This run uses the IHP SG13G2 PDK with a modified .lib file. The gates' delay, capacitance and power values were changed, so the results differ from those of the original IHP SG13G2. The other PDK files (.lef, .gds, wire RC) are unchanged.

File: src/rtl/decode_stage_pkg.sv
// -----------------------------------------------------------------------------
// decode_pkg
// Shared definitions for the decode stage: instruction field positions,
// register-file geometry, the two-word assembly FSM state type and the
// ID/EX bundle struct, plus small helpers for field extraction.
// Optional feature macro used by the design: WB_BYPASS_EN (see reg_file).
// -----------------------------------------------------------------------------
package decode_pkg;

   localparam int DATA_W     = 16;
   localparam int ADDR_W     = 32;
   localparam int NREGS      = 8;
   localparam int REG_ADDR_W = 3;

   // Instruction word layout: {opcode[15:11], rs[10:8], rd[7:5], shmnt[4:0]}
   localparam int OPC_LSB   = 11;
   localparam int OPC_W     = 5;
   localparam int RS_LSB    = 8;
   localparam int RD_LSB    = 5;
   localparam int SHMNT_LSB = 0;
   localparam int SHMNT_W   = 5;

   // Bit inside the opcode that marks a two-word (immediate) instruction
   localparam int IMM_FLAG_BIT = 4;

   typedef enum logic {
      ST_FIRST    = 1'b0,
      ST_WAIT_IMM = 1'b1
   } state_t;

   typedef struct packed {
      logic                  valid;
      logic [OPC_W-1:0]      opcode;
      logic [REG_ADDR_W-1:0] rs;
      logic [REG_ADDR_W-1:0] rd;
      logic [SHMNT_W-1:0]    shmnt;
      logic [DATA_W-1:0]     rs_data;
      logic [DATA_W-1:0]     rd_data;
      logic                  is_imm;
      logic [DATA_W-1:0]     imm;
      logic [ADDR_W-1:0]     next_pc;
   } idex_t;

   function automatic logic is_two_word(input logic [DATA_W-1:0] instr);
      return instr[OPC_LSB + IMM_FLAG_BIT];
   endfunction

   function automatic logic [REG_ADDR_W-1:0] rs_field(input logic [DATA_W-1:0] instr);
      return instr[RS_LSB +: REG_ADDR_W];
   endfunction

   function automatic logic [REG_ADDR_W-1:0] rd_field(input logic [DATA_W-1:0] instr);
      return instr[RD_LSB +: REG_ADDR_W];
   endfunction

   // Build a valid ID/EX bundle from an instruction word and its operands.
   function automatic idex_t build_idex(input logic [DATA_W-1:0] instr,
                                        input logic [DATA_W-1:0] rs_data,
                                        input logic [DATA_W-1:0] rd_data,
                                        input logic              is_imm,
                                        input logic [DATA_W-1:0] imm,
                                        input logic [ADDR_W-1:0] next_pc);
      idex_t b;
      b.valid   = 1'b1;
      b.opcode  = instr[OPC_LSB +: OPC_W];
      b.rs      = instr[RS_LSB +: REG_ADDR_W];
      b.rd      = instr[RD_LSB +: REG_ADDR_W];
      b.shmnt   = instr[SHMNT_LSB +: SHMNT_W];
      b.rs_data = rs_data;
      b.rd_data = rd_data;
      b.is_imm  = is_imm;
      b.imm     = imm;
      b.next_pc = next_pc;
      return b;
   endfunction

endpackage

File: src/rtl/decode_stage_reg_file.sv
// -----------------------------------------------------------------------------
// reg_file
// NREGS x DATA_W register file: one synchronous write port, two asynchronous
// read ports, asynchronous active-high reset clearing every register.
// r0 is an ordinary register (no hard-wired zero).
// Optional feature macro: WB_BYPASS_EN -- when defined, a read of the address
// being written this cycle returns the write data instead of the stored value.
//
// Ports:
//   i_clk, i_rst          clock, async active-high reset
//   i_we, i_waddr, i_wdata write port
//   i_raddr_a / o_rdata_a read port A
//   i_raddr_b / o_rdata_b read port B
// -----------------------------------------------------------------------------
module reg_file
   import decode_pkg::*;
(
   input  logic                  i_clk,
   input  logic                  i_rst,
   input  logic                  i_we,
   input  logic [REG_ADDR_W-1:0] i_waddr,
   input  logic [DATA_W-1:0]     i_wdata,
   input  logic [REG_ADDR_W-1:0] i_raddr_a,
   output logic [DATA_W-1:0]     o_rdata_a,
   input  logic [REG_ADDR_W-1:0] i_raddr_b,
   output logic [DATA_W-1:0]     o_rdata_b
);

   logic [DATA_W-1:0] r_regs [NREGS];
   logic [DATA_W-1:0] w_rdata_a;
   logic [DATA_W-1:0] w_rdata_b;

   always_ff @(posedge i_clk or posedge i_rst) begin
      if (i_rst) begin
         for (int i = 0; i < NREGS; i++) begin
            r_regs[i] <= '0;
         end
      end else if (i_we) begin
         r_regs[i_waddr] <= i_wdata;
      end
   end

   always_comb begin
      w_rdata_a = r_regs[i_raddr_a];
      w_rdata_b = r_regs[i_raddr_b];
`ifdef WB_BYPASS_EN
      // Forward the in-flight write so the consumer sees the new value now.
      if (i_we && (i_waddr == i_raddr_a)) w_rdata_a = i_wdata;
      if (i_we && (i_waddr == i_raddr_b)) w_rdata_b = i_wdata;
`endif
   end

   assign o_rdata_a = w_rdata_a;
   assign o_rdata_b = w_rdata_b;

endmodule

File: src/rtl/decode_stage.sv
// -----------------------------------------------------------------------------
// decode_stage
// Second pipeline stage. Takes IF/ID words, splits them into opcode/rs/rd/
// shmnt, reads both source operands from the internal register file and
// registers the ID/EX bundle. A two-word instruction (opcode bit 4 set) is
// held in a hold register until its immediate word arrives, then emitted as
// one bundle. Optional feature macro: WB_BYPASS_EN (write-back forwarding
// inside reg_file).
//
// Handshake: there is no ready signal. An IF/ID word is consumed on every
// rising edge where i_ifid_valid=1, i_stall=0 and i_flush=0. o_idex_valid
// marks a new bundle; while i_stall=1 the bundle and all state are frozen
// and fetch must hold its word. i_flush beats i_stall and empties the stage.
//
// Ports:
//   i_clk, i_rst                  clock, async active-high reset
//   i_stall, i_flush              hazard/redirect control
//   i_ifid_valid/instr/next_pc    IF/ID buffer
//   i_wb_en/addr/data             write-back port into the register file
//   o_idex_*                      registered ID/EX buffer
//   o_dbg_state                   FSM state (0 = FIRST, 1 = WAIT_IMM)
// -----------------------------------------------------------------------------
module decode_stage
   import decode_pkg::*;
(
   input  logic                  i_clk,
   input  logic                  i_rst,
   input  logic                  i_stall,
   input  logic                  i_flush,
   input  logic                  i_ifid_valid,
   input  logic [DATA_W-1:0]     i_ifid_instr,
   input  logic [ADDR_W-1:0]     i_ifid_next_pc,
   input  logic                  i_wb_en,
   input  logic [REG_ADDR_W-1:0] i_wb_addr,
   input  logic [DATA_W-1:0]     i_wb_data,
   output logic                  o_idex_valid,
   output logic [OPC_W-1:0]      o_idex_opcode,
   output logic [REG_ADDR_W-1:0] o_idex_rs,
   output logic [REG_ADDR_W-1:0] o_idex_rd,
   output logic [SHMNT_W-1:0]    o_idex_shmnt,
   output logic [DATA_W-1:0]     o_idex_rs_data,
   output logic [DATA_W-1:0]     o_idex_rd_data,
   output logic                  o_idex_is_imm,
   output logic [DATA_W-1:0]     o_idex_imm,
   output logic [ADDR_W-1:0]     o_idex_next_pc,
   output logic                  o_dbg_state
);

   state_t                r_state;
   logic [DATA_W-1:0]     r_hold_instr;
   logic [ADDR_W-1:0]     r_hold_pc;
   idex_t                 r_idex;

   logic [REG_ADDR_W-1:0] w_rs_addr;
   logic [REG_ADDR_W-1:0] w_rd_addr;
   logic [DATA_W-1:0]     w_rs_data;
   logic [DATA_W-1:0]     w_rd_data;

   // Operands are read at the emitting edge: in WAIT_IMM that is the held
   // first word, so write-backs landing while we wait are picked up.
   assign w_rs_addr = (r_state == ST_WAIT_IMM) ? rs_field(r_hold_instr)
                                               : rs_field(i_ifid_instr);
   assign w_rd_addr = (r_state == ST_WAIT_IMM) ? rd_field(r_hold_instr)
                                               : rd_field(i_ifid_instr);

   reg_file u_reg_file (
      .i_clk     (i_clk),
      .i_rst     (i_rst),
      .i_we      (i_wb_en),
      .i_waddr   (i_wb_addr),
      .i_wdata   (i_wb_data),
      .i_raddr_a (w_rs_addr),
      .o_rdata_a (w_rs_data),
      .i_raddr_b (w_rd_addr),
      .o_rdata_b (w_rd_data)
   );

   always_ff @(posedge i_clk or posedge i_rst) begin
      if (i_rst) begin
         r_state      <= ST_FIRST;
         r_hold_instr <= '0;
         r_hold_pc    <= '0;
         r_idex       <= '0;
      end else if (i_flush) begin
         r_idex.valid <= 1'b0;
         r_state      <= ST_FIRST;
         r_hold_instr <= '0;
         r_hold_pc    <= '0;
      end else if (!i_stall) begin
         r_idex.valid <= 1'b0;
         if (i_ifid_valid) begin
            case (r_state)
               ST_FIRST: begin
                  if (is_two_word(i_ifid_instr)) begin
                     r_hold_instr <= i_ifid_instr;
                     r_hold_pc    <= i_ifid_next_pc;
                     r_state      <= ST_WAIT_IMM;
                  end else begin
                     r_idex <= build_idex(i_ifid_instr, w_rs_data, w_rd_data,
                                          1'b0, '0, i_ifid_next_pc);
                  end
               end
               ST_WAIT_IMM: begin
                  // The incoming word is data only; its opcode bits are ignored.
                  r_idex  <= build_idex(r_hold_instr, w_rs_data, w_rd_data,
                                        1'b1, i_ifid_instr, r_hold_pc);
                  r_state <= ST_FIRST;
               end
               default: r_state <= ST_FIRST;
            endcase
         end
      end
   end

   assign o_idex_valid   = r_idex.valid;
   assign o_idex_opcode  = r_idex.opcode;
   assign o_idex_rs      = r_idex.rs;
   assign o_idex_rd      = r_idex.rd;
   assign o_idex_shmnt   = r_idex.shmnt;
   assign o_idex_rs_data = r_idex.rs_data;
   assign o_idex_rd_data = r_idex.rd_data;
   assign o_idex_is_imm  = r_idex.is_imm;
   assign o_idex_imm     = r_idex.imm;
   assign o_idex_next_pc = r_idex.next_pc;
   assign o_dbg_state    = r_state;

endmodule

File: config.mk
export PLATFORM = ihp-sg13g2
export DESIGN_NAME = decode_stage
export DESIGN_NICKNAME = d
export VERILOG_FILES = /design/src/rtl/decode_stage_pkg.sv /design/src/rtl/decode_stage_reg_file.sv /design/src/rtl/decode_stage.sv
export SDC_FILE = /design/constraint.sdc
export NUM_CORES = 1
export LEC_CHECK = 0
export ABC_AREA = 1
export BUFFER_PORTS_ARGS = -buffer_cell sg13g2_buf_2
export CORE_ASPECT_RATIO = 1.4
export CORE_MARGIN = 20
export CORE_UTILIZATION = 43
export DETAILED_ROUTE_END_ITERATION = 6
export LIB_FILES = /design/modified/sg13g2_stdcell_typ_1p20V_25C.lib
export PLACE_DENSITY = 0.6
export SYNTH_ARGS = -nofsm -noshare
export SYNTH_HDL_FRONTEND = slang
export SYNTH_SLANG_ARGS = --single-unit
File: constraint.sdc
create_clock -name i_clk -period 8.9 [get_ports i_clk]
set_input_delay 1.78 -clock i_clk [delete_from_list [all_inputs] [get_ports i_clk]]
set_output_delay 1.78 -clock i_clk [all_outputs]
set_load 0.01 [all_outputs]
File: ihp-sg13g2_excerpts/config.mk
# Some lines of ihp-sg13g2/config.mk
# The design's config.mk overrides what is set with ?=.
export DONT_USE_CELLS += \
sg13g2_lgcp_1 \
sg13g2_sighold \
sg13g2_slgcp_1 \
sg13g2_dfrbp_2
export CORE_MARGIN ?= 17.5
export PLACE_DENSITY ?= 0.65
export MIN_ROUTING_LAYER    ?= Metal2
export MAX_ROUTING_LAYER    ?= Metal5
File: ihp-sg13g2_excerpts/tech.lef
# Some lines of ihp-sg13g2/lef/sg13g2_tech.lef
LAYER Metal1
  TYPE ROUTING ;
  DIRECTION HORIZONTAL ;
  PITCH 0.42 ;
  WIDTH 0.16 ;
END Metal1
LAYER Metal2
  TYPE ROUTING ;
  DIRECTION VERTICAL ;
  PITCH 0.48 ;
  WIDTH 0.20 ;
END Metal2
LAYER Metal3
  TYPE ROUTING ;
  DIRECTION HORIZONTAL ;
  PITCH 0.42 ;
  WIDTH 0.20 ;
END Metal3
LAYER Metal4
  TYPE ROUTING ;
  DIRECTION VERTICAL ;
  PITCH 0.48 ;
  WIDTH 0.20 ;
END Metal4
LAYER Metal5
  TYPE ROUTING ;
  DIRECTION HORIZONTAL ;
  PITCH 0.42 ;
  WIDTH 0.20 ;
END Metal5
# Some lines of ihp-sg13g2/lef/sg13g2_stdcell.lef
SITE CoreSite
  CLASS CORE ;
  SIZE 0.48 BY 3.78 ;
END CoreSite
File: ihp-sg13g2_excerpts/setRC.tcl
# Some lines of ihp-sg13g2/setRC.tcl
# kohm/um and pF/um, for estimates until the routed wires are extracted.
set_layer_rc -layer Metal2 -resistance 2.53519E-03 -capacitance 1.69121E-04
set_layer_rc -layer Metal3 -resistance 1.54329E-03 -capacitance 1.82832E-04
set_layer_rc -layer Metal4 -resistance 6.31424E-04 -capacitance 1.66454E-04
set_layer_rc -layer Metal5 -resistance 6.84051E-04 -capacitance 8.57431E-05
set_wire_rc -signal -resistance 2.07259E-03 -capacitance 1.73072E-04
set_wire_rc -clock -resistance 2.48603E-03 -capacitance 1.44812E-04
File: ihp-sg13g2_excerpts/modified/cells.lib
/* modified .lib: these are not the original PDK's values */
/* An excerpt, not the whole library; the values are the modified ones that the flow read. Cells:
   for some kinds of gate, the type with the most total area after synthesis of the first run. Some
   cells of the worst setup path after synthesis of the first run are included. Delay tables are
   given for some arcs of that path, cut to the rows and columns near its slews and loads. The other
   tables are samples, cut to their first index points. Everything else is left out. */
/* /design/modified/sg13g2_stdcell_typ_1p20V_25C.lib (modified) */
library (sg13g2_stdcell_typ_1p20V_25C) {
  delay_model : table_lookup;
  capacitive_load_unit (1,pf);
  leakage_power_unit : "1pW";
  time_unit : "1ns";
  voltage_unit : "1V";
  nom_voltage : 1.2;
  power_lut_template (POWER_7x7ds1) {
    variable_1 : input_transition_time;
    variable_2 : total_output_net_capacitance;
  }
  lu_table_template (TIMING_DELAY_7x7ds1) {
    variable_1 : input_net_transition;
    variable_2 : total_output_net_capacitance;
  }
  power_lut_template (passive_POWER_7x1ds1) {
    variable_1 : input_transition_time;
  }
  cell (sg13g2_a21oi_1) {
    area : 9.072;
    cell_leakage_power : 275.89;
    pin (Y) {
      direction : "output";
      function : "!((A1*A2)+B1)";
      max_capacitance : 0.3;
      timing () {
        related_pin : "A1";
        timing_sense : negative_unate;
        timing_type : combinational;
        cell_rise (TIMING_DELAY_7x7ds1) {
          index_1 ("0.0186, 0.0966, 0.174");
          index_2 ("0.001, 0.0234");
          values ( \
            "0.0300225, 0.11437", \
            "0.0464946, 0.135144", \
            "0.0555114, 0.152609" \
          );
        }
      }
    }
    pin (A1) {
      direction : "input";
      capacitance : 0.00265225;
      rise_capacitance : 0.00262761;
      fall_capacitance : 0.00267689;
    }
    pin (A2) {
      direction : "input";
      capacitance : 0.00268355;
      rise_capacitance : 0.00272432;
      fall_capacitance : 0.00264278;
    }
    pin (B1) {
      direction : "input";
      capacitance : 0.0025329;
      rise_capacitance : 0.00259494;
      fall_capacitance : 0.00247086;
    }
  }
  cell (sg13g2_and3_1) {
    area : 12.7008;
    cell_leakage_power : 354.922;
    pin (X) {
      direction : "output";
      function : "(A*B*C)";
      max_capacitance : 0.3;
      timing () {
        related_pin : "A";
        timing_sense : positive_unate;
        timing_type : combinational;
        cell_rise (TIMING_DELAY_7x7ds1) {
          index_1 ("0.0186, 0.0966, 0.174");
          index_2 ("0.001, 0.0234");
          values ( \
            "0.0485462, 0.0893743", \
            "0.065718, 0.106822", \
            "0.0782185, 0.120151" \
          );
        }
      }
    }
    pin (A) {
      direction : "input";
      capacitance : 0.00215536;
      rise_capacitance : 0.00214931;
      fall_capacitance : 0.00216141;
    }
    pin (B) {
      direction : "input";
      capacitance : 0.00213725;
      rise_capacitance : 0.00217305;
      fall_capacitance : 0.00210145;
    }
    pin (C) {
      direction : "input";
      capacitance : 0.00214411;
      rise_capacitance : 0.00219012;
      fall_capacitance : 0.0020981;
    }
  }
  cell (sg13g2_buf_2) {
    area : 9.072;
    cell_leakage_power : 324.966;
    pin (X) {
      direction : "output";
      function : "A";
      max_capacitance : 0.6;
      timing () {
        related_pin : "A";
        timing_sense : positive_unate;
        timing_type : combinational;
        cell_rise (TIMING_DELAY_7x7ds1) {
          index_1 ("0.0186, 0.0966");
          index_2 ("0.001, 0.0468");
          values ( \
            "0.0319589, 0.0719351", \
            "0.0532998, 0.0938921" \
          );
        }
      }
    }
    pin (A) {
      direction : "input";
      capacitance : 0.00293357;
      rise_capacitance : 0.00298256;
      fall_capacitance : 0.00288458;
    }
  }
  cell (sg13g2_buf_8) {
    area : 23.5872;
    pin (X) {
      direction : "output";
      function : "A";
      max_capacitance : 2.4;
      timing () {
        related_pin : "A";
        timing_sense : positive_unate;
        timing_type : combinational;
        cell_fall (TIMING_DELAY_7x7ds1) {
          index_1 ("0.0186, 0.0966, 0.174");
          index_2 ("0.001, 0.1872");
          values ( \
            "0.0359333, 0.0732929", \
            "0.0571129, 0.0951621", \
            "0.0712141, 0.110497" \
          );
        }
      }
    }
    pin (A) {
      direction : "input";
      capacitance : 0.00959367;
      rise_capacitance : 0.00975391;
      fall_capacitance : 0.00943345;
    }
  }
  cell (sg13g2_dfrbpq_1) {
    area : 48.9888;
    cell_leakage_power : 842.351;
    pin (Q) {
      direction : "output";
      function : "IQ";
      max_capacitance : 0.3;
      timing () {
        related_pin : "CLK";
        timing_sense : non_unate;
        timing_type : rising_edge;
        cell_rise (TIMING_DELAY_7x7ds1) {
          index_1 ("0.0186, 0.0966, 0.174");
          index_2 ("0.001, 0.0234, 0.039");
          values ( \
            "0.135991, 0.192754, 0.230439", \
            "0.168678, 0.225941, 0.263727", \
            "0.19101, 0.248168, 0.285944" \
          );
        }
      }
    }
    pin (CLK) {
      direction : "input";
      capacitance : 0.0025758;
      rise_capacitance : 0.0027615;
      fall_capacitance : 0.00235916;
      internal_power () {
        rise_power (passive_POWER_7x1ds1) {
          index_1 ("0.0186, 0.0966");
          values ( \
            "0.0122619, 0.0118332" \
          );
        }
      }
    }
    pin (D) {
      direction : "input";
      capacitance : 0.00132025;
      rise_capacitance : 0.00131086;
      fall_capacitance : 0.00132964;
    }
    pin (RESET_B) {
      direction : "input";
      capacitance : 0.00473059;
      rise_capacitance : 0.00473983;
      fall_capacitance : 0.00472289;
    }
    ff (IQ,IQN) {
      clear : "RESET_B'";
      clocked_on : "CLK";
      next_state : "D";
    }
  }
  cell (sg13g2_inv_1) {
    area : 5.4432;
    cell_leakage_power : 89.4645;
    pin (Y) {
      direction : "output";
      function : "!(A)";
      max_capacitance : 0.3;
      timing () {
        related_pin : "A";
        timing_sense : negative_unate;
        timing_type : combinational;
        cell_rise (TIMING_DELAY_7x7ds1) {
          index_1 ("0.0186, 0.0966");
          index_2 ("0.001, 0.0234");
          values ( \
            "0.0133671, 0.055183", \
            "0.0258917, 0.0827964" \
          );
        }
      }
    }
    pin (A) {
      direction : "input";
      capacitance : 0.00332624;
      rise_capacitance : 0.00338627;
      fall_capacitance : 0.00326622;
    }
  }
  cell (sg13g2_mux2_1) {
    area : 18.144;
    cell_leakage_power : 440.947;
    pin (X) {
      direction : "output";
      function : "(!S*A0)+(S*A1)";
      max_capacitance : 0.3;
      timing () {
        related_pin : "A0";
        timing_sense : positive_unate;
        timing_type : combinational;
        cell_rise (TIMING_DELAY_7x7ds1) {
          index_1 ("0.0186, 0.0966, 0.174");
          index_2 ("0.001, 0.0234");
          values ( \
            "0.0396589, 0.0751092", \
            "0.0574862, 0.0931036", \
            "0.0696176, 0.105683" \
          );
        }
      }
    }
    pin (A0) {
      direction : "input";
      capacitance : 0.00342008;
      rise_capacitance : 0.0034723;
      fall_capacitance : 0.00336784;
    }
    pin (A1) {
      direction : "input";
      capacitance : 0.00354807;
      rise_capacitance : 0.00360009;
      fall_capacitance : 0.00349605;
    }
    pin (S) {
      direction : "input";
      capacitance : 0.00621188;
      rise_capacitance : 0.00626881;
      fall_capacitance : 0.00615496;
    }
  }
  cell (sg13g2_nand2_1) {
    area : 7.2576;
    cell_leakage_power : 144.617;
    pin (Y) {
      direction : "output";
      function : "!(A*B)";
      max_capacitance : 0.3;
      internal_power () {
        related_pin : "B";
        rise_power (POWER_7x7ds1) {
          index_1 ("0.0186, 0.0966, 0.174");
          index_2 ("0.001, 0.0234");
          values ( \
            "0.00276214, 0.00297105", \
            "0.00254612, 0.00277829", \
            "0.00271086, 0.00269097" \
          );
        }
      }
    }
    pin (A) {
      direction : "input";
      capacitance : 0.00265506;
      rise_capacitance : 0.00269343;
      fall_capacitance : 0.00261668;
    }
    pin (B) {
      direction : "input";
      capacitance : 0.00273987;
      rise_capacitance : 0.00284835;
      fall_capacitance : 0.00263138;
    }
  }
  cell (sg13g2_nand2_2) {
    area : 10.8864;
    pin (Y) {
      direction : "output";
      function : "!(A*B)";
      max_capacitance : 0.6;
      timing () {
        related_pin : "A";
        timing_sense : negative_unate;
        timing_type : combinational;
        cell_fall (TIMING_DELAY_7x7ds1) {
          index_1 ("0.0186, 0.0966, 0.174");
          index_2 ("0.001, 0.0468");
          values ( \
            "0.0202641, 0.0937955", \
            "0.0355249, 0.124016", \
            "0.0441354, 0.150265" \
          );
        }
      }
    }
    pin (A) {
      direction : "input";
      capacitance : 0.00514429;
      rise_capacitance : 0.00522948;
      fall_capacitance : 0.00505911;
    }
    pin (B) {
      direction : "input";
      capacitance : 0.00525608;
      rise_capacitance : 0.00547613;
      fall_capacitance : 0.00503603;
    }
  }
  cell (sg13g2_nor2_1) {
    area : 7.2576;
    cell_leakage_power : 161.701;
    pin (Y) {
      direction : "output";
      function : "!(A+B)";
      max_capacitance : 0.3;
    }
    pin (A) {
      direction : "input";
      capacitance : 0.00331434;
      rise_capacitance : 0.00328328;
      fall_capacitance : 0.00334541;
    }
    pin (B) {
      direction : "input";
      capacitance : 0.00318178;
      rise_capacitance : 0.00326212;
      fall_capacitance : 0.00310142;
    }
  }
  cell (sg13g2_nor2b_2) {
    area : 12.7008;
    pin (Y) {
      direction : "output";
      function : "!(A+!B_N)";
      max_capacitance : 0.6;
      timing () {
        related_pin : "B_N";
        timing_sense : positive_unate;
        timing_type : combinational;
        cell_rise (TIMING_DELAY_7x7ds1) {
          index_1 ("0.0186, 0.0966");
          index_2 ("0.001, 0.0468, 0.078");
          values ( \
            "0.0683449, 0.186164, 0.264289", \
            "0.101428, 0.21935, 0.297723" \
          );
        }
      }
    }
    pin (A) {
      direction : "input";
      capacitance : 0.0061821;
      rise_capacitance : 0.0063525;
      fall_capacitance : 0.00601171;
    }
    pin (B_N) {
      direction : "input";
      capacitance : 0.00292171;
      rise_capacitance : 0.00297027;
      fall_capacitance : 0.00287315;
    }
  }
  cell (sg13g2_o21ai_1) {
    area : 9.072;
    cell_leakage_power : 295.071;
    pin (Y) {
      direction : "output";
      function : "!((A1+A2)*B1)";
      max_capacitance : 0.3;
      timing () {
        related_pin : "A2";
        timing_sense : negative_unate;
        timing_type : combinational;
        cell_rise (TIMING_DELAY_7x7ds1) {
          index_1 ("0.0186, 0.0966");
          index_2 ("0.001, 0.0234, 0.039");
          values ( \
            "0.0292419, 0.108182, 0.161868", \
            "0.0439487, 0.125996, 0.179858" \
          );
        }
      }
      internal_power () {
        related_pin : "B1";
        rise_power (POWER_7x7ds1) {
          index_1 ("0.0186, 0.0966, 0.174");
          index_2 ("0.001, 0.0234, 0.039");
          values ( \
            "0.00267552, 0.00348686, 0.00347482", \
            "0.00243322, 0.00311398, 0.00317555", \
            "0.00266747, 0.00288545, 0.00310087" \
          );
        }
      }
    }
    pin (A1) {
      direction : "input";
      capacitance : 0.00306811;
      rise_capacitance : 0.0031524;
      fall_capacitance : 0.00298382;
    }
    pin (A2) {
      direction : "input";
      capacitance : 0.00303995;
      rise_capacitance : 0.00321006;
      fall_capacitance : 0.00286983;
    }
    pin (B1) {
      direction : "input";
      capacitance : 0.00292076;
      rise_capacitance : 0.00300265;
      fall_capacitance : 0.00283887;
    }
  }
}
Results with the modified .lib:
# Word-level counts from Yosys, hierarchy flattened
# Index checks and enable logic that the tools add are counted.
# classes
order_cmp	4
n_eq_ne	3
mux	31
n_bitwise	6
reduce_logical	6
# ops
cell	count
98-bit 2-to-1 mux	3
98-bit case mux with 2 select lines	1
16-bit 2-to-1 mux	10
32-bit 2-to-1 mux	5
128-bit bitwise mux	1
16-bit binary-select mux with 3-bit select	2
16-bit demux with 3-bit select	1
4-bit >= comparator, second input constant	3
3-bit NOT with 4-bit output	3
4-bit AND reduction	2
3-bit 2-to-1 mux	2
1-bit 2-to-1 mux	5
4-bit by 1-bit < comparator with 1-bit output, second input constant	1
2-bit != test, second input constant	2
2-bit nonzero test	2
1-bit NOT	3
2-bit by 1-bit != test with 1-bit output, second input constant	1
1-bit case mux with 2 select lines	1
2-bit AND reduction	1
1-bit logical AND	1
# totals
regBits	275
input_bits	73
output_inout_bits	99
wordCells	71

# Depth between registers and ports, before layout
# Gate-level depths: netlist of the first run.
# depth
word_depth	10
depth_mapped	10
depth_no_buf	7

# Modules after synthesis
# Synthesis of the first run repeated with hierarchy kept, for this count alone.
# hier_totals
hier_cells	1773
area_unflattened_um2	26365.0
# by_module_without_submodules
module	instances	cells_each	area_per_inst_um2	seq_area_each_um2
reg_file	1	1043	14130.5	6270.6
decode_stage	1	730	12234.5	7201.4

# Least setup slack after synthesis of the first run
# No wires, ideal clock.
# synth_path
path_kind	input-to-reg
startpoint	in i_ifid_valid
endpoint	reg r_hold_pc[19]
setup_time_ns	0.102
t_arrival_ns	2.149
required_ns	8.798
path_slack_ns	6.649
cell_stages	8
path_buffers	3
cell_sequence	nor2b_2 nor2_2 nor2_2 buf_2 nand2_2 buf_4 buf_8 o21ai_1
# synth_between
elab_chain_cells	2
# synth_rtl
item	line_no	text
start, declared	decode_stage.sv:30	input logic i_ifid_valid,
2-bit nonzero test (no source line)	--	
4-bit AND reduction (no source line)	--	
end signal, assigned	decode_stage.sv:96	r_hold_pc <= i_ifid_next_pc;
end, declared	decode_stage.sv:51	logic [ADDR_W-1:0] r_hold_pc;
# Every way passes these cells.
# A chain may end at the register's enable or synchronous reset.

# The excerpt's cells in the synthesized netlist of the first run
# synth_cells_by_type
cell_type	count	total_area_um2
dfrbpq_1	275	13471.9
o21ai_1	483	4381.8
nand2_1	346	2511.1
inv_1	116	631.4
buf_2	58	526.2
a21oi_1	57	517.1
and3_1	32	406.4
nor2_1	52	377.4
buf_8	14	330.2
mux2_1	6	108.9
nand2_2	3	32.7
nor2b_2	1	12.7
other types (11)	152	1578.5
total	1595	24886.3

# Worst setup path after synthesis of the first run, arc by arc
# No wires, ideal clock.
# synth_path_start
path_kind	input-to-reg
input_arrival_ns	1.7800
# synth_arcs
cell_type	arc	edge_in_out	input_transition_ns	load_cap_pF	cell_delay_ns	out_arrival_ns
nor2b_2	B_N to Y	rise to rise	0.0000	0.0116	0.0878	1.8678
nor2_2	B to Y	rise to fall	0.0575	0.0092	0.0375	1.9054
nor2_2	B to Y	fall to rise	0.0252	0.0030	0.0339	1.9392
buf_2	A to X	rise to rise	0.0276	0.0230	0.0537	1.9929
nand2_2	A to Y	rise to fall	0.0331	0.0069	0.0328	2.0258
buf_4	A to X	fall to fall	0.0259	0.0353	0.0512	2.0770
buf_8	A to X	fall to fall	0.0236	0.0286	0.0429	2.1198
o21ai_1	A2 to Y	fall to rise	0.0151	0.0013	0.0297	2.1495
# synth_path_end
t_arrival_ns	2.1495
required_ns	8.7980
path_slack_ns	6.6485

Results with the modified .lib:
==> results by group, run 1 <==
Yosys
  • Sequential-to-total area share from yosys stat: 0.541
  • Cells after Synth: 1595
  • Mapped cell area: 24900 um2
  • Synth Flop Type: dfrbpq_1
  • Yosys warns: 1
  • Synth cell types: 23
  • Syn nets: ~1700
  • Synth Register Bits: 275
  • Syn_area_per_cell: 15.6 um2

CTS
  • Clock sinks: 275
  • Bufs on Longest Clock Path: 3
  • # Post-CTS Setup Buffers: 0
  • Reg clk slew, reported paths: 10 ps
  • Cts repair resizes: 0
  • Root Buffer: buf_16
  • CTS H-tree lvls: 3
  • CTS tree: done
  • Cts hold-fix bufs: 0
  • Clock latency on the worst-skew pair: roughly 150 ps
  • TritonCTS Buffers: 44

Worst setup path
  • Slowest-stage cell, CP: buf_1
  • Crit. End Element: async pin
  • CP bufs+invs: 8
  • Worst setup SP type: primary input
  • CP Max Fanout: 8
  • WP data arrival: 2620 ps
  • WP data required: 8920 ps
  • Most used cell, CP: buf_1
  • Critical path, cell by cell: buf_2, inv_1, buf_1, buf_1, buf_1, buf_1, buf_1, buf_1
  • Crit Path Category: in2async
  • Max stage delay on crit path: 130 ps
  • Worst path top cell family by delay: buffers and inverters

Floorplan
  • Die Wd: 243 um
  • Tapcells: 0
  • Num rows: 74
  • Ports: roughly 170
  • Core Region: 56800 um2
  • Die Span Y: 325 um
  • Die ar.: 79000 um2
  • Initial Util: 0.438

Final layout
  • Commonest non-fill, non-tap cell in the layout: o21ai_1
  • Number of fill cells: 3295
  • Commonest cells after routing, fill and taps aside: o21ai_1 (483), nand2_1 (346), dfrbpq_1 (275), buf_1 (196), buf_2 (171)
  • Antenna cells: 0
  • Final instance area: about 29000 um2
  • Area growth, synth to finish: 15.2%
  • Fin nets: 1958
  • Fin util: 0.505
  • Share of layout cells above drive strength 1: 0.132

Routing
  • Drt wl/cell: 29.2 um
  • DRC: 0
  • Number of vias after detailed routing: 12000
  • WL final: 55.1 mm
  • DR iter-0 viols: 696
  • Total iterations of the first detailed-routing run: 5
  • Routed Antenna Nets: 0
  • Vias per inst: 6.34

STA
  • RSZ-0062 raised after global routing: false
  • Fmax: 0.385 GHz
  • Setup Viol. Count Final: 0
  • Hold_ws: 220 ps
  • Final setup TNS: 0 ps
  • Final Max Tran Viols: 0
  • Worst rel slew slack: 0.885
  • Setup ws final: 6300 ps
  • Layout Skew: 5.22 ps
  • Max-fanout violation count: 0
  • Final hold vios: 0
  • Final worst-path cycle share: 0.292
  • Tmin final: 2600 ps
  • Worst slew pin tran: 288 ps

Run status
  • Status: complete, no violations

Global routing
  • Grt total ovfl: 0
  • Number of global-route vias before repair: around 12000
  • Largest net degree at the start of global routing: 9
  • First-pass GRT wire length: 83.4 mm
  • Initial antenna violation count: 0
  • Total GRT Usage: 0.0904

Pwr
  • Max VDD drop: 2.19 mV
  • Pleak: around 3600 nW
  • Total power divided by cell area: 145 nW/um2

Flow run
  • Number of max-cap violations: 0

Worst hold path
  • Min-delay worst type: reg2reg

Place
  • IO buf count: 171
  • Area after DPL: between 20000 and 30000 um2
  • Routability cong.: 0.501
  • Post-DP HPWL: between 40 and 50 mm
  • Dpl ws: 6130 ps
==> where the power goes <==
| part | total (mW) | switching, mW | internal, mW |
|---|---|---|---|
| clock | 1.29 | 0.387 | 0.901 |
| combinational | 0.564 | 0.290 | 0.274 |
| sequential | 2.31 | 0.100 | 2.21 |
==> path summary, 6_finish.rpt <==
| check | from | endpoint | slack, ps | depth (start not counted) |
|---|---|---|---|---|
| max | i_rst | o_idex_rs_data[15] | 6300 | 8 |
| min | o_idex_next_pc[7] | o_idex_next_pc[7] | 220 | 2 |
| max reg2reg | o_dbg_state | o_idex_rs_data[15] | 7580 | 13 |
| min reg2reg | o_idex_next_pc[7] | o_idex_next_pc[7] | 220 | 2 |
| max in group i_clk | i_ifid_instr[10] | o_idex_rs_data[15] | 6310 | 12 |
| min in group asynchronous | i_rst | r_hold_instr[10] | 1890 | 2 |
==> worst reg2reg max path: stages (launching register included) <==
cell	delay, ps
dfrbpq_1	230
buf_1	120
buf_1	80
nand2_1	70
o21ai_1	70
buf_1	110
buf_1	100
buf_1	100
buf_1	90
buf_1	90
nor2_1	50
o21ai_1	40
and3_1	60
o21ai_1	30
==> cell type report <==
class | instances | area (um2) | area share
clock buffers | 49 | 2220 | 0.0775
repair buffers | 367 | 2970 | 0.104
inverters | 124 | 708 | 0.0247
multi-input cells | 1073 | 9280 | 0.324
flip-flops and latches | 275 | 13500 | 0.470
clock inverters | 1 | 10.9 | 0.000380
==> per-stage QoR <==
step	power, mW	std cells
5_1_grt	4.29	1889
2_1_floorplan	2.69	1595
3_5_place_dp	2.88	1839
4_1_cts	4.17	1889
3_3_place_gp	2.87	1839
6_report	4.16	1889
==> per-layer routing <==
metal	vias up	routed length, um	track usage	share of wire
Metal5	-	36	0	0.00065
Metal4	2	2270	0.00108	0.041
Metal1	6084	-	-	-
Metal3	349	23900	0.139	0.43
Metal2	5545	28900	0.230	0.53
==> synth_stat cells (15+ instances only) <==
cell	n	area (um2)
o21ai_1	483	4380
nand2_1	346	2510
dfrbpq_1	275	13500
inv_1	116	631
buf_2	58	526
a21oi_1	57	517
nor2_1	52	377
buf_1	40	290
nand3_1	36	327
and3_1	32	406
and2_1	30	272
a21oi_2	15	218
==> registers in the layout (all words and copies together), names as in the netlist <==
register and count:
o_dbg_state 1, o_idex_rs_data 16, r_hold_pc 32, o_idex_valid 1, o_idex_rd 3, r_hold_instr 16
o_idex_rs 3, u_reg_file.r_regs 128, o_idex_rd_data 16, o_idex_opcode 5, o_idex_is_imm 1, o_idex_next_pc 32
o_idex_imm 16, o_idex_shmnt 5
==> logic make-up after synthesis <==
logic type             Yosys count  share of synthesized area
buffers and inverters          247                     0.0859
and+or+nand+nor                512                      0.163
AOI/OAI and AO/OA              555                      0.206
muxes                            6                    0.00437
DFF                            275                      0.541
No activity file was read; power rests on OpenSTA's default activity.
==> run 2: changes to the inputs <==
clock period = 2.6 ns   (was 8.9 ns; I/O delays follow)
Results with the modified .lib:
==> results by group, run 2 (synthesis gave the netlist of run 1 again) <==
Global routing
  • Largest net degree at the start of global routing: 9 (unchanged)
  • Total GRT Usage: 0.0920 (was 0.0904)
  • First-pass GRT wire length: 84.7 mm (was 83.4 mm)
  • Initial antenna violation count: 0 (unchanged)
  • Grt total ovfl: 0 (unchanged)
  • Number of global-route vias before repair: 11900 (about the same)

Floorplan
  • Die Span Y: 325 um (unchanged)
  • Die Wd: 243 um (unchanged)
  • Core Region: 56800 um2 (unchanged)
  • Ports: 172 (unchanged)
  • Die ar.: 79000 um2 (unchanged)
  • Num rows: 74 (unchanged)
  • Tapcells: 0 (unchanged)
  • Initial Util: 0.438 (unchanged)

Final layout
  • Register with the most flip-flops: u_reg_file.r_regs (unchanged)
  • Fin nets: 1968 (was 1958)
  • Register cell area after layout: 13500 um2 (unchanged)
  • Area growth, synth to finish: 15.5% (was 15.2%)
  • Number of fill cells: 3332 (was 3295)
  • Commonest cells after routing, fill and taps aside: o21ai_1 (483), nand2_1 (346), dfrbpq_1 (275), buf_1 (206), buf_2 (171) (was o21ai_1 (483), nand2_1 (346), dfrbpq_1 (275), buf_1 (196), buf_2 (171))
  • Antenna cells: 0 (unchanged)
  • Multi-input gate area: 9280 um2 (unchanged)
  • Max FFs per register: 128 (unchanged)
  • Commonest non-fill, non-tap cell in the layout: o21ai_1 (unchanged)
  • Share of layout cells above drive strength 1: 0.132 (about the same)

Run status
  • Status: complete, no violations (unchanged)

CTS
  • Bufs on Longest Clock Path: 3 (unchanged)
  • CTS H-tree lvls: 3 (unchanged)
  • Root Buffer: buf_16 (unchanged)
  • Clock latency on the worst-skew pair: 150 ps (about the same)
  • # Post-CTS Setup Buffers: 0 (unchanged)
  • CTS tree: done (unchanged)
  • TritonCTS Buffers: 44 (unchanged)
  • Reg clk slew, reported paths: 10 ps (about the same)
  • Cts hold-fix bufs: 0 (unchanged)
  • Clock sinks: 275 (unchanged)
  • Cts repair resizes: 0 (unchanged)

STA
  • Tmin final: 1360 ps
  • Final setup TNS: 0 ps (unchanged)
  • Setup ws final: 1240 ps (was 6300 ps)
  • Worst rel slew slack: 0.874 (was 0.885)
  • Worst slew pin tran: 316 ps (was 288 ps)
  • RSZ-0062 raised after global routing: false (unchanged)
  • Fmax: 0.735 GHz
  • Final Max Tran Viols: 0 (unchanged)
  • Final worst-path cycle share: 0.523
  • Setup Viol. Count Final: 0 (unchanged)
  • Max-fanout violation count: 0 (unchanged)
  • Final hold vios: 0 (unchanged)
  • Layout Skew: 3.61 ps (was 5.22 ps)

Routing
  • WL final: 56.5 mm (was 55.1 mm)
  • Routed Antenna Nets: 0 (unchanged)
  • Vias per inst: 6.36 (was 6.34)
  • DRC: 0 (unchanged)
  • Drt wl/cell: 29.7 um (was 29.2 um)
  • Total iterations of the first detailed-routing run: 4 (was 5)
  • DR iter-0 viols: 704 (was 696)
  • Number of vias after detailed routing: 12100 (was 12000)

Place
  • Post-DP HPWL: 44.4 mm (was 43.5 mm)
  • Dpl ws: 1110 ps (was 6130 ps)
  • Routability cong.: 0.500 (was 0.501)
  • IO buf count: 171 (unchanged)

Worst setup path
  • WP data arrival: 1400 ps (was 2620 ps)
  • WP data required: 2640 ps (was 8920 ps)
  • Worst setup SP type: primary input (unchanged)
  • CP Max Fanout: 8 (unchanged)
  • Crit. End Element: flop (was async pin)
  • Crit Path Category: in2reg (was in2async)

Pwr
  • Pleak: 3580 nW (was 3600 nW)
  • Total power divided by cell area: 496 nW/um2 (was 145 nW/um2)
  • Max VDD drop: 12.9 mV (was 2.19 mV)

Flow run
  • Number of max-cap violations: 0 (unchanged)

Worst hold path
  • Min-delay worst type: reg2reg (unchanged)
run 2: layer usage:
layer	up-vias	global-route usage	wire length [um]
Metal1	6109	-	-
Metal2	5631	0.233	29900
Metal3	333	0.143	24500
Metal4	0	0.000542	2120
Metal5	-	0	0
run 2: final cells by class:
class / instances / area share
flip-flops and latches: 275 / 0.469
multi-input cells: 1073 / 0.323
inverters: 124 / 0.0247
repair buffers: 377 / 0.106
clock inverters: 1 / 0.000379
clock buffers: 49 / 0.0773
run 2: critical path, stage by stage:
cell     delay [ps]
buf_2            30
inv_1            40
o21ai_1         250
buf_1           130
buf_1            90
buf_1            90
buf_1            80
nand2_1          50
a21oi_1          60
o21ai_1          40
o21ai_1          30
run 2: path summary, 6_finish.rpt:
check / startpoint / endpoint / slack [ps] / cells after the start
setup / recovery: i_ifid_instr[10] / o_idex_rs_data[9] / 1240 / 11
hold / removal: o_idex_next_pc[6] / o_idex_next_pc[6] / 220 / 2
setup reg to reg: o_dbg_state / o_idex_rs_data[9] / 1380 / 10
hold reg to reg: o_idex_next_pc[6] / o_idex_next_pc[6] / 220 / 2
max in group asynchronous: i_rst / o_idex_rd_data[10] / 1470 / 6
min in group asynchronous: i_rst / u_reg_file.r_regs[97] / 550 / 2
run 2: metrics by stage:
stage	hold slack, ps	cells	area, um2	utilization	total power, mW
final	218	1899	28700	0.506	14.2
after global routing	227	1899	28700	0.506	14.7
after CTS	220	1899	28700	0.506	14.3
after detailed placement	216	1849	26500	0.467	9.87
after global placement	215	1849	26500	0.467	9.84
after floorplan	207	1595	24900	-	9.16
run 2: report_power, final:
group | internal (mW) | total [mW] | switching [mW]
Sequential | 7.55 | 7.90 | 0.341
Combinational | 0.941 | 1.95 | 1.00
Clock | 3.08 | 4.41 | 1.32
==> run 3: changes to the inputs <==
PLACE_DENSITY = 0.63   (was 0.6)
clock period = 1.1 ns   (was 2.6 ns; I/O delays follow)
Results with the modified .lib:
==> results by group, run 3 (synthesis gave the netlist of run 1 again) <==
Worst setup path
  • WP data arrival: 1050 ps (was 1400 ps)
  • Crit Path Category: reg2reg (was in2reg)
  • Critical Path Start: o_dbg_state (was i_ifid_instr[10])
  • Crit. End Element: flop (unchanged)
  • WP data required: 1140 ps (was 2640 ps)
  • Critical R2R Launch: o_dbg_state (unchanged)
  • R2R cell count: 12 (was 10)
  • R2r endpoint: o_idex_rd_data[7] (was o_idex_rs_data[9])
  • Worst setup SP type: flop (was primary input)
  • R2R setup slack: 90 ps (was 1380 ps)
  • CP Capture Point: o_idex_rd_data[7] (was o_idex_rs_data[9])
  • CP Max Fanout: 8 (unchanged)

Pwr
  • Pleak: 3550 nW (was 3580 nW)
  • Total power: 33.8 mW (was 14.2 mW)
  • Clk pwr share: 0.308 (was 0.309)
  • Logic pwr share: 0.140 (was 0.137)
  • Sequential fraction of design power: 0.552 (was 0.554)
  • Sw Ratio: 0.188 (was 0.187)
  • Int Pwr: 27.4 mW (was 11.6 mW)
  • Sw Pwr: 6.35 mW (was 2.67 mW)
  • Max VDD drop: 16.2 mV (was 12.9 mV)
  • Total power divided by cell area: 1160 nW/um2 (was 496 nW/um2)

Global routing
  • Grt total ovfl: 0 (unchanged)
  • First-pass GRT wire length: 85.0 mm (was 84.7 mm)
  • Total GRT Usage: 0.0925 (was 0.0920)
  • Number of global-route vias before repair: 12000 (was 11900)
  • Largest net degree at the start of global routing: 9 (unchanged)
  • Initial antenna violation count: 0 (unchanged)

STA
  • Fmax: 0.994 GHz
  • Tmin final: about 1000 ps
  • Final setup TNS: 0 ps (unchanged)
  • Worst slew pin tran: 338 ps (was 316 ps)
  • Setup Viol. Count Final: 0 (unchanged)
  • Worst rel slew slack: 0.865 (was 0.874)
  • Layout Skew: 3.42 ps (was 3.61 ps)
  • Max-fanout violation count: 0 (unchanged)
  • Final worst-path cycle share: 0.915
  • Final hold vios: 0 (unchanged)
  • Setup ws final: 93.9 ps (was 1240 ps)
  • Final Max Tran Viols: 0 (unchanged)
  • RSZ-0062 raised after global routing: false (unchanged)
  • Hold_ws: 186 ps (was 218 ps)

Floorplan
  • Initial Util: 0.438 (unchanged)
  • Num rows: 74 (unchanged)
  • Die Wd: 243 um (unchanged)
  • Tapcells: 0 (unchanged)
  • Ports: 172 (unchanged)
  • Die ar.: 79000 um2 (unchanged)
  • Core Region: 56800 um2 (unchanged)
  • Die Span Y: 325 um (unchanged)

Run status
  • Status: complete, no violations (unchanged)

Routing
  • WL final: 56.5 mm (about the same)
  • Vias per inst: 6.33 (was 6.36)
  • Number of vias after detailed routing: 12300 (was 12100)
  • Total iterations of the first detailed-routing run: 5 (was 4)
  • DR iter-0 viols: 777 (was 704)
  • DRC: 0 (unchanged)
  • Drt wl/cell: 29.1 um (was 29.7 um)
  • Routed Antenna Nets: 0 (unchanged)

CTS
  • Cts hold-fix bufs: 0 (unchanged)
  • Clock latency on the worst-skew pair: 150 ps (about the same)
  • # Post-CTS Setup Buffers: 0 (unchanged)
  • Root Buffer: buf_16 (unchanged)
  • Cts repair resizes: 0 (unchanged)
  • Bufs on Longest Clock Path: 3 (unchanged)
  • Reg clk slew, reported paths: 10 ps (about the same)
  • TritonCTS Buffers: 44 (unchanged)
  • CTS H-tree lvls: 3 (unchanged)
  • Clock sinks: 275 (unchanged)
  • CTS tree: done (unchanged)

Final layout
  • Commonest cells after routing, fill and taps aside: o21ai_1 (483), nand2_1 (346), dfrbpq_1 (275), buf_1 (214), buf_2 (197) (was o21ai_1 (483), nand2_1 (346), dfrbpq_1 (275), buf_1 (206), buf_2 (171))
  • Fin nets: 2010 (was 1968)
  • Commonest non-fill, non-tap cell in the layout: o21ai_1 (unchanged)
  • Area growth, synth to finish: 17.2% (was 15.5%)
  • Number of fill cells: 3306 (was 3332)
  • Max FFs per register: 128 (unchanged)
  • Antenna cells: 0 (unchanged)
  • Final instance area: 29200 um2 (was 28700 um2)
  • Register with the most flip-flops: u_reg_file.r_regs (unchanged)
  • Share of layout cells above drive strength 1: 0.147 (was 0.132)
  • Fin util: 0.514 (was 0.506)
  • Non-filler cells, final: 1941 (was 1899)

Worst hold path
  • Min-delay worst type: in2reg (was reg2reg)

Place
  • Placed Cells: 1891 (was 1849)
  • Dpl ws: 103 ps (was 1110 ps)
  • IO buf count: 171 (unchanged)
  • Routability cong.: 0.530 (was 0.500)
  • Post-DP HPWL: 44.5 mm (was 44.4 mm)
  • Area after DPL: 26900 um2 (was 26500 um2)

Flow run
  • Number of max-cap violations: 0 (unchanged)
-- run 3: worst min-delay path by stage --
stage                                  start            endpoint  slack, ps  cells past startpoint
after floorplan             r_hold_instr[10]    r_hold_instr[10]        210                      2
after global placement       r_hold_instr[2]     r_hold_instr[2]        220                      2
after detailed placement  o_idex_rs_data[15]  o_idex_rs_data[15]        220                      2
after CTS                  i_ifid_next_pc[8]        r_hold_pc[8]        150                      3
after global routing                 i_flush    r_hold_instr[15]        150                      2
final                                i_flush    r_hold_instr[15]        190                      2
-- run 3: critical path: stages (launching register included) --
cell      delay (ps)
dfrbpq_1         240
buf_1             90
nand2_2           40
o21ai_1           40
buf_2             90
buf_2             70
buf_2             50
buf_1             90
buf_1             50
a21oi_2           30
o21ai_1           20
and3_1            60
o21ai_1           30
-- run 3: final cells by class --
cell class                      count  area [um2]  share of cell area
Sequential cell                   275       13500               0.462
Inverter                          124         720              0.0247
Multi-Input combinational cell   1073        9280               0.318
Timing Repair Buffer              419        3470               0.119
Clock inverter                      1        10.9            0.000373
Clock buffer                       49        2220              0.0762
-- run 3: power groups by stage --
stage | logic [mW] | registers, mW | clock network, mW
after CTS | 4.75 | 18.7 | 10.5
after global routing | 5.23 | 18.8 | 10.8
after detailed placement | 4.72 | 18.7 | 0
after floorplan | 3.01 | 18.6 | 0
final | 4.72 | 18.7 | 10.4
after global placement | 4.64 | 18.7 | 0
-- run 3: routing by layer --
layer | GRT usage | vias up | wire, um
Metal5 | 0 | - | 36
Metal2 | 0.233 | 5725 | 29200
Metal3 | 0.140 | 365 | 24300
Metal1 | - | 6191 | -
Metal4 | 0.00672 | 10 | 2940
